## src/rtl/cu_rf_scoreboard.sv

```systemverilog
// Register file with busy/pending scoreboard, bus-connect write port and per-FU result arbitration.
// Optional forwarding of the register being written this cycle: define CU_RF_BYPASS_EN.
module cu_rf_scoreboard #(
  parameter int RF_DATASIZE   = 16,
  parameter int ADDRESS_WIDTH = 4,
  parameter int NUM_FU        = 3
) (
  input  logic                          clk,
  input  logic                          reset,
  input  logic                          ps_iss_vld,
  input  logic [NUM_FU-1:0]             ps_iss_fu,
  input  logic [ADDRESS_WIDTH-1:0]      ps_raddx,
  input  logic [ADDRESS_WIDTH-1:0]      ps_raddy,
  input  logic [ADDRESS_WIDTH-1:0]      ps_wadd,
  output logic                          cu_ps_stall,
  output logic                          cu_ps_idle,
  output logic [RF_DATASIZE-1:0]        xb_dtx,
  output logic [RF_DATASIZE-1:0]        xb_dty,
  input  logic [NUM_FU-1:0]             fu_xb_vld,
  input  logic [NUM_FU*RF_DATASIZE-1:0] fu_xb_dt,
  output logic [NUM_FU-1:0]             xb_fu_rdy,
  input  logic                          ps_bc_wen,
  input  logic [ADDRESS_WIDTH-1:0]      ps_bc_wadd,
  input  logic [RF_DATASIZE-1:0]        bc_dt,
  output logic                          xb_bc_rdy
);

  localparam int DEPTH = 2 ** ADDRESS_WIDTH;

  logic [RF_DATASIZE-1:0]   regs      [DEPTH];
  logic [DEPTH-1:0]         busy;
  logic [NUM_FU-1:0]        pending;
  logic [ADDRESS_WIDTH-1:0] pend_addr [NUM_FU];

  logic                     bc_acc;
  logic [NUM_FU-1:0]        fu_grant;
  logic                     wr_en;
  logic [ADDRESS_WIDTH-1:0] wr_addr;
  logic [RF_DATASIZE-1:0]   wr_data;
  logic [DEPTH-1:0]         busy_eff;
  logic [DEPTH-1:0]         busy_next;
  logic [NUM_FU-1:0]        pending_next;
  logic                     fu_onehot;
  logic                     pend_sel;
  logic                     issue_acc;

  assign bc_acc    = ps_bc_wen & ~busy[ps_bc_wadd];
  assign xb_bc_rdy = bc_acc;

  // Single write port: bus-connect first, else the lowest-index FU holding a real result.
  always_comb begin
    fu_grant = '0;
    wr_en    = 1'b0;
    wr_addr  = '0;
    wr_data  = '0;
    if (bc_acc) begin
      wr_en   = 1'b1;
      wr_addr = ps_bc_wadd;
      wr_data = bc_dt;
    end else begin
      for (int i = NUM_FU - 1; i >= 0; i--) begin
        if (fu_xb_vld[i] && pending[i]) begin
          fu_grant    = '0;
          fu_grant[i] = 1'b1;
          wr_en       = 1'b1;
          wr_addr     = pend_addr[i];
          wr_data     = fu_xb_dt[i*RF_DATASIZE +: RF_DATASIZE];
        end
      end
    end
  end

  // Results from an FU with nothing outstanding are acknowledged and dropped.
  assign xb_fu_rdy = fu_grant | (fu_xb_vld & ~pending);

`ifdef CU_RF_BYPASS_EN
  logic [DEPTH-1:0] wr_mask;

  always_comb begin
    wr_mask          = '0;
    wr_mask[wr_addr] = wr_en;
    busy_eff         = busy & ~wr_mask;
    xb_dtx           = (wr_en && (wr_addr == ps_raddx)) ? wr_data : regs[ps_raddx];
    xb_dty           = (wr_en && (wr_addr == ps_raddy)) ? wr_data : regs[ps_raddy];
  end
`else
  always_comb begin
    busy_eff = busy;
    xb_dtx   = regs[ps_raddx];
    xb_dty   = regs[ps_raddy];
  end
`endif

  assign fu_onehot = (ps_iss_fu != '0) && ((ps_iss_fu & (ps_iss_fu - NUM_FU'(1))) == '0);
  assign pend_sel  = |(pending & ps_iss_fu);

  assign cu_ps_stall = ps_iss_vld & (busy_eff[ps_raddx] | busy_eff[ps_raddy] |
                                     busy_eff[ps_wadd] | pend_sel | ~fu_onehot);
  assign issue_acc   = ps_iss_vld & ~cu_ps_stall;
  assign cu_ps_idle  = ~(|busy) & ~(|pending);

  // A new issue's busy set is applied after the writeback clear so it wins on the same address.
  always_comb begin
    busy_next = busy;
    if (|fu_grant) busy_next[wr_addr] = 1'b0;
    if (issue_acc) busy_next[ps_wadd] = 1'b1;
    pending_next = (pending & ~fu_grant) | (issue_acc ? ps_iss_fu : '0);
  end

  always_ff @(posedge clk or negedge reset) begin
    if (!reset) begin
      for (int i = 0; i < DEPTH; i++) regs[i] <= '0;
      for (int i = 0; i < NUM_FU; i++) pend_addr[i] <= '0;
      busy    <= '0;
      pending <= '0;
    end else begin
      if (wr_en) regs[wr_addr] <= wr_data;
      for (int i = 0; i < NUM_FU; i++) begin
        if (issue_acc && ps_iss_fu[i]) pend_addr[i] <= ps_wadd;
      end
      busy    <= busy_next;
      pending <= pending_next;
    end
  end

endmodule

```

## config.mk

```make
export PLATFORM = asap7
export DESIGN_NAME = cu_rf_scoreboard
export DESIGN_NICKNAME = d
export VERILOG_FILES = /design/src/rtl/cu_rf_scoreboard.sv
export SDC_FILE = /design/constraint.sdc
export NUM_CORES = 1
export LEC_CHECK = 0
export BUFFER_PORTS_ARGS = -buffer_cell BUFx2_ASAP7_75t_R
export CAP_MARGIN = 20
export CORE_MARGIN = 0.75
export CORE_UTILIZATION = 63
export CORNER = WC
export CTS_CLUSTER_DIAMETER = 25
export DETAILED_ROUTE_END_ITERATION = 10
export HOLD_SLACK_MARGIN = 15.0
export PLACE_DENSITY = 0.84
export SYNTH_ARGS = -nofsm -noshare
export SYNTH_HDL_FRONTEND = slang
export SYNTH_SLANG_ARGS = --single-unit
```

## constraint.sdc

```tcl
# times in ps, capacitances in fF
create_clock -name clk -period 780 [get_ports clk]
set_input_delay 78 -clock clk [delete_from_list [all_inputs] [get_ports clk]]
set_output_delay 78 -clock clk [all_outputs]
set_load 2 [all_outputs]
```

==> results of run 1 <==
logic make-up after synthesis:
group	synth area share (%)
other	0.01359
AO/OA/AOI/OAI	41.37
buffers and inverters	11.29
flip-flops	33.79
AND/OR/NAND/NOR	13.53
flip-flops by register name (all words and copies together) (netlist names):
name	count
pend_addr	12
pending	3
regs	256
busy	16
worst max-delay path by stage:
stage / endpoint / from / slack, ps / cells after the start
final: xb_fu_rdy[1] / busy[8]$_DFF_PN0_ / 24 / 9
after global routing: xb_fu_rdy[1] / busy[8]$_DFF_PN0_ / 9 / 9
after CTS: xb_fu_rdy[1] / busy[8]$_DFF_PN0_ / 7 / 9
after detailed placement: regs[5]$_DFFE_PN0P_ / ps_bc_wadd[0] / 59 / 9
after global placement: regs[66]$_DFFE_PN0P_ / ps_bc_wadd[0] / 74 / 9
after floorplan: xb_fu_rdy[1] / busy[11]$_DFF_PN0_ / 183 / 12
cell usage in the layout (no fill, tap or decap), types with 10 or more instances in the layout:
cell type      n
INVx1        300
DFFASRHQNx1  287
TIEHIx1      287
OA21x2       282
AO222x2      260
NAND2x1      253
OA211x2      248
BUFx2        201
AO21x1       173
OR3x1         90
NOR2x1        41
AND3x1        37
AND2x2        35
AOI22x1       18
BUFx3         18
BUFx16f       16
OR4x1         14
AO32x1        14
BUFx5         13
OAI22x1       12
AO221x1       11
AND4x1        10
BUFx8         10
repair_timing:
action                     in CTS  in global routing
hold buffers                    6                  0
pin swaps                       0                  0
setup buffers                   1                  0
hold endpoints to repair       86                  0
setup endpoints to repair       2                  2
power by group:
group          leakage (nW)  internal [W]  switching (W)
clock network           150      0.000144       0.000126
registers               695      0.000584       0.000121
logic                  2400      0.000421       0.000403
total                  3240       0.00115       0.000650
final cells by class:
cell class	instances	area, um^2	area share [%]
Sequential cell	287	108.8	31.72
Tap cell	166	4.841	1.411
Tie cell	287	12.55	3.660
Timing Repair Buffer	240	19.25	5.611
Inverter	304	13.36	3.894
Clock buffer	27	6.809	1.985
Multi-Input combinational cell	1555	176.8	51.56
Clock inverter	4	0.5686	0.1658
per-layer routing:
layer	routed length (um)	vias up	global-route usage, %
M1	-	9352	-
M2	2301	14784	43.82
M3	4756	4134	40.74
M4	2621	537	9.747
M5	438	29	4.696
M6	22	0	0
M7	0	-	0
stage by stage:
stage               setup slack (ps)  instance area (um^2)  hold slack, ps  std cells
floorplan                      182.8                 334.5           49.75       2733
global placement               74.20                 334.9           94.69       2832
detailed placement             58.81                 334.9           98.93       2832
CTS                            7.088                 343.0           15.95       2870
global route                   9.028                 343.0           15.65       2870
finish                         24.17                 343.0           17.52       2870
synth_stat cells:
library cell | count | share of area (%)
AOI211x1 | 2 | 0.11
AO32x1 | 14 | 0.51
AOI21x1 | 2 | 0.072
OA31x2 | 1 | 0.068
NOR3x1 | 1 | 0.050
OR2x2 | 6 | 0.16
NAND2x1 | 254 | 6.9
DFFASRHQNx1 | 287 | 34
TIEHIx1 | 1 | 0.014
OR3x1 | 91 | 2.5
BUFx3 | 29 | 0.79
INVx1 | 304 | 4.1
OA211x2 | 248 | 9.0
OA21x2 | 282 | 8.9
BUFx6f | 7 | 0.32
AO222x2 | 260 | 14
AND2x2 | 35 | 0.95
AO221x1 | 12 | 0.54
AND3x1 | 37 | 1.0
AO21x1 | 173 | 4.7
NOR2x1 | 41 | 1.1
AOI22x1 | 18 | 0.82
BUFx2 | 258 | 5.8
OAI21x1 | 1 | 0.036
OR4x1 | 14 | 0.44
BUFx4f | 6 | 0.22
OAI22x1 | 12 | 0.54
AND4x1 | 10 | 0.32
AO22x1 | 7 | 0.29
AOI221x1 | 2 | 0.13
AND5x1 | 3 | 0.11
OA22x2 | 7 | 0.32
OA222x2 | 4 | 0.22
AO31x2 | 1 | 0.072
AO21x2 | 8 | 0.25
AO211x2 | 9 | 0.65
worst reg2reg max path: stages, from the launching register on:
cell         delay [ps]
DFFASRHQNx1         119
INVx1                51
AND2x2               86
OR3x1                60
OA222x2              63
AO211x2              63
BUFx2               113
AO222x2              98
OA21x2               33
==> metrics.md, run 1 <==
| Metric | Value |
|---|---|
| # diodes | `0` |
| Crit path kind | `reg -> out` |
| Worst-path fanout max | `15` |
| Die Footprint | `581.1 um^2` |
| Wire length per cell | `3.533 um` |
| Synth Instances | `2447` |
| R2r endpoint | `regs[66]$_DFFE_PN0P_` |
| Reg clk slew, reported paths | `23 ps` |
| Drt drc | `0` |
| Area delta synth->final | `6.539%` |
| Leakage | `3240 nW` |
| Fmax achieved | `1.323 GHz` |
| Worst setup SP type | `flop` |
| Fin nets | `2783` |
| Total Power | `0.001802 W` |
| Max VDD drop | `0.002792 V` |
| Fin Setup TNS | `0 ps` |
| Critical Path RT | `702 ps` |
| Buf/Inv on CP | `3` |
| Worst setup EP type | `output pin` |
| Number of global-route vias before repair | `24911` |
| Congestion Overflow GR | `0` |
| Register-to-Register Path Depth | `8` |
| Worst Hold Path EP | `pend_addr[6]$_DFFE_PN0P_` |
| Die Ht | `24.11 um` |
| Clock buffer depth | `3` |
| Fillcell total | `2525` |
| Final ANT Viol Nets | `0` |
| Total global-route track usage | `20.14%` |
| RSZ-0062 raised after global routing | `false` |
| Site row count | `83` |
| Worst hold start | `ps_wadd[2]` |
| Core region area | `505.8 um^2` |
| Ports | `128` |
| Largest net degree at the start of global routing | `77` |
| Largest delay contributor family on the critical path | `simple AND/OR/NAND/NOR gates` |
| Reg2reg start | `pending[0]$_DFF_PN0_` |
| Hold path depth | `3` |
| WP data arrival | `678 ps` |
| Die width | `24.11 um` |
| Buffers on Ports | `127` |
| Routed wire length | `10.14 mm` |
| Final core utilization | `67.81%` |
| First-pass GRT wire length | `14.57 mm` |
| Post-synthesis cell type count | `36` |
| Syn_area_per_cell | `0.1316 um^2` |
| Cts bufs inserted | `18` |
| Routability congestion estimate | `0.6219` |
| Outcome | `completed` |
| Max-slew violations | `0` |
| Layout cell share with drive strength beyond 1 | `42.12%` |
| Worst slew pin tran | `317.3 ps` |
| Hpwl dp | `6.425 mm` |
| Initial DRC Count | `1332` |
| Relative slew slack | `0.8299%` |
| Clock Latency Late Sink | `129 ps` |
| Max stage delay on crit path | `112 ps` |
| Root Buffer | `BUFx8` |
| Hold Vio Cnt, Final | `0` |
| Initial DRT Pass Iterations | `5` |
| Worst reg2reg setup slack | `56 ps` |
| Fin Clk Skew | `12.61 ps` |
| Cell area after synthesis | `322.0 um^2` |
| Vias per cell | `10.05` |
| CTS tree | `built` |
| Worst min path class | `in -> reg` |
| Vias | `28836` |
| Most used cell along the critical path | `BUFx2` |
| Final setup fails | `0` |
| Synth warn | `1` |
| H-tree Lvls | `1` |
| Number of max-cap violations | `0` |
| Critical path cell sequence | `INVx1 > OA211x2 > AOI211x1 > OR3x2 > BUFx2 > NAND2x2 > AOI21x1 > NOR2x1 > BUFx2` |
| Initial Utilization | `63.65%` |
| Num Clock Sinks | `287` |
| Critical Path Slowest Stage Cell | `DFFASRHQNx1` |
| Register area share after synthesis | `33.79%` |
| Final critical-path required period | `755.8 ps` |
| Power per Cell Area | `5253 nW/um^2` |
| #FFs+latches synth | `287` |
| Final period utilization | `96.90%` |
Note: power is estimated with default switching activity, not from simulation.
==> run 2: changes to the inputs <==
BUFFER_PORTS_ARGS = unset   (was -buffer_cell BUFx2_ASAP7_75t_R)
CORE_UTILIZATION = 65   (was 63)
DONT_BUFFER_PORTS = 1   (was unset)
PLACE_DENSITY = 0.89   (was 0.84)
==> metrics.md, run 2 (same netlist as run 1, synthesis figures left out) <==
| Metric | Value |
|---|---|
| Outcome | `complete, but fails checks (was completed)` |
| Failing checks | `slew limit` |
| Core region area | `492.6 um^2 (was 505.8 um^2)` |
| RSZ-0062 raised after global routing | `false (unchanged)` |
| Fin Clk Skew | `10.04 ps (was 12.61 ps)` |
| Die Footprint | `564.3 um^2 (was 581.1 um^2)` |
| Critical Path RT | `702 ps (about the same)` |
| Routability congestion estimate | `0.6275 (was 0.6219)` |
| CTS tree | `built (unchanged)` |
| Worst setup SP type | `flop (unchanged)` |
| WP data arrival | `658 ps (was 678 ps)` |
| Worst min path class | `in -> reg (unchanged)` |
| Initial Utilization | `65.36% (was 63.65%)` |
| Die width | `23.76 um (was 24.11 um)` |
| First-pass GRT wire length | `14.12 mm (was 14.57 mm)` |
| Layout cell share with drive strength beyond 1 | `39.07% (was 42.12%)` |
| Max VDD drop | `0.002760 V (was 0.002792 V)` |
| Initial DRC Count | `1169 (was 1332)` |
| Clock buffer depth | `3 (unchanged)` |
| Length of routed wiring on M2 | `2.141 mm (was 2.301 mm)` |
| H-tree Lvls | `1 (unchanged)` |
| Reg2reg start | `busy[1]$_DFF_PN0_ (was pending[0]$_DFF_PN0_)` |
| Relative slew slack | `-7.327% (was 0.8299%)` |
| Cts bufs inserted | `18 (unchanged)` |
| Worst-path fanout max | `16 (was 15)` |
| DR WL M3 | `4.587 mm (was 4.756 mm)` |
| Most common cell after layout, fill and taps aside | `INVx1 (unchanged)` |
| Placement Setup Slack | `90.84 ps (was 58.81 ps)` |
| Max reg flops | `256 (unchanged)` |
| Reg clk slew, reported paths | `22 ps (was 23 ps)` |
| Num Clock Sinks | `287 (unchanged)` |
| Power per Cell Area | `5319 nW/um^2 (was 5253 nW/um^2)` |
| Min setup slack post-route | `43.54 ps (was 24.17 ps)` |
| Routed wire length | `9.909 mm (was 10.14 mm)` |
| Initial DRT Pass Iterations | `5 (unchanged)` |
| Commonest cells after routing, fill and taps aside | `INVx1, DFFASRHQNx1, TIEHIx1, OA21x2, AO222x2 (unchanged)` |
| Fin nets | `2649 (was 2783)` |
| Final setup fails | `0 (unchanged)` |
| Hold Vio Cnt, Final | `0 (unchanged)` |
| Worst setup EP type | `output pin (unchanged)` |
| Leakage | `3134 nW (was 3240 nW)` |
| Fillcell total | `2278 (was 2525)` |
| Number of global-route vias before repair | `23852 (was 24911)` |
| Die Ht | `23.76 um (was 24.11 um)` |
| Site row count | `82 (was 83)` |
| Fin Setup TNS | `0 ps (unchanged)` |
| Multi-input gate area | `176.8 um^2 (about the same)` |
| Biggest regs | `regs: 256 flops, busy: 16 flops, pend_addr: 12 flops (unchanged)` |
| Final critical-path required period | `736.5 ps (was 755.8 ps)` |
| # diodes | `0 (unchanged)` |
| Biggest register | `regs (unchanged)` |
| Root Buffer | `BUFx8 (unchanged)` |
| Worst slew pin tran | `343.4 ps (was 317.3 ps)` |
| Drt drc | `0 (unchanged)` |
| Area delta synth->final | `3.754% (was 6.539%)` |
| Crit path kind | `reg -> out (unchanged)` |
| Final ANT Viol Nets | `0 (unchanged)` |
| Highest routing layer actually used | `M7 (was M6)` |
| Clock Latency Late Sink | `127 ps (was 129 ps)` |
| Largest net degree at the start of global routing | `288 (was 77)` |
| Max-slew violations | `134 (was 0)` |
| Fmax achieved | `1.358 GHz (was 1.323 GHz)` |
| Number of max-cap violations | `0 (unchanged)` |
| Vias per cell | `10.36 (was 10.05)` |
| Total global-route track usage | `20.41% (was 20.14%)` |
| Final period utilization | `94.42% (was 96.90%)` |
| Vias | `28316 (was 28836)` |
| Hpwl dp | `6.017 mm (was 6.425 mm)` |
| Congestion Overflow GR | `0 (unchanged)` |
| Sequential cell area | `108.8 um^2 (unchanged)` |
| Ports | `128 (unchanged)` |
| DR WL M4 | `2.533 mm (was 2.621 mm)` |
| Buffers on Ports | `0 (was 127)` |
| Hold path depth | `3 (unchanged)` |
| Register-to-Register Path Depth | `8 (unchanged)` |
| Wire length per cell | `3.624 um (was 3.533 um)` |
| Worst setup startpoint | `busy[13]$_DFF_PN0_ (was busy[8]$_DFF_PN0_)` |
| Worst hold start | `ps_iss_fu[1] (was ps_wadd[2])` |
run 2: changes by cell type in the layout (fill, tap and decap cells not counted), sizes merged:
cell / previous run / this run
CKINVDC: 1 / 0
BUF: 267 / 132
INV: 307 / 309
run 2: what timing repair did:
action                                  in CTS  in global routing
endpoints found under the hold margin      318                109
setup buffers                                0                  2
cloned                                       0                  0
hold buffers                                23                  3
pin swaps                                    0                  1
endpoints found under the setup margin       3                  2
run 2: per-layer routing:
layer,global-route usage (%),vias up
M6,0.3720,2
M4,12.10,621
M5,6.271,41
M3,40.49,4212
M7,0.1892,-
M2,41.64,14356
M1,-,9084
run 2: final cells by class:
cell class,count,area share [%]
repair buffers,106,3.151
inverters,304,3.998
clock inverters,5,0.1178
multi-input cells,1555,52.94
clock buffers,26,2.038
tie cells,287,3.758
flip-flops and latches,287,32.57
well taps,164,1.432
run 2: power breakdown:
part	leakage [nW]	internal (W)	switching [W]
Clock	151	0.000144	0.000124
Combinational	2290	0.000412	0.000387
Sequential	695	0.000584	0.000122
Total	3130	0.00114	0.000634
run 2: worst paths after layout:
kind | to | slack [ps]
worst max-delay path | xb_fu_rdy[1] | 44
worst min-delay path | pend_addr[5]$_DFFE_PN0P_ | 20
worst max register to register | regs[5]$_DFFE_PN0P_ | 66
worst min register to register | busy[13]$_DFF_PN0_ | 91
max in group asynchronous | busy[13]$_DFF_PN0_ | 473
min in group asynchronous | regs[88]$_DFFE_PN0P_ | 23
run 2: critical path, stage by stage, from the launching register on:
cell,delay (ps)
DFFASRHQNx1,105
INVx1,42
AO21x1,37
AOI211x1,37
OR3x1,98
BUFx2,83
NAND2x2,54
AOI21x1,36
NOR2x1,33
run 2: metrics by stage:
step / instance area, um^2 / hold WS (ps) / instances / util, % / total power, W
3_3_place_gp: 322.3 / 63.29 / 2670 / 65.43 / 0.001449
4_1_cts: 331.3 / 16.85 / 2724 / 67.27 / 0.001741
5_1_grt: 334.0 / 16.42 / 2734 / 67.82 / 0.001814
6_report: 334.0 / 20.17 / 2734 / 67.82 / 0.001777
2_1_floorplan: 334.5 / 49.75 / 2733 / - / 0.001392
3_5_place_dp: 322.3 / 60.15 / 2670 / 65.43 / 0.001468
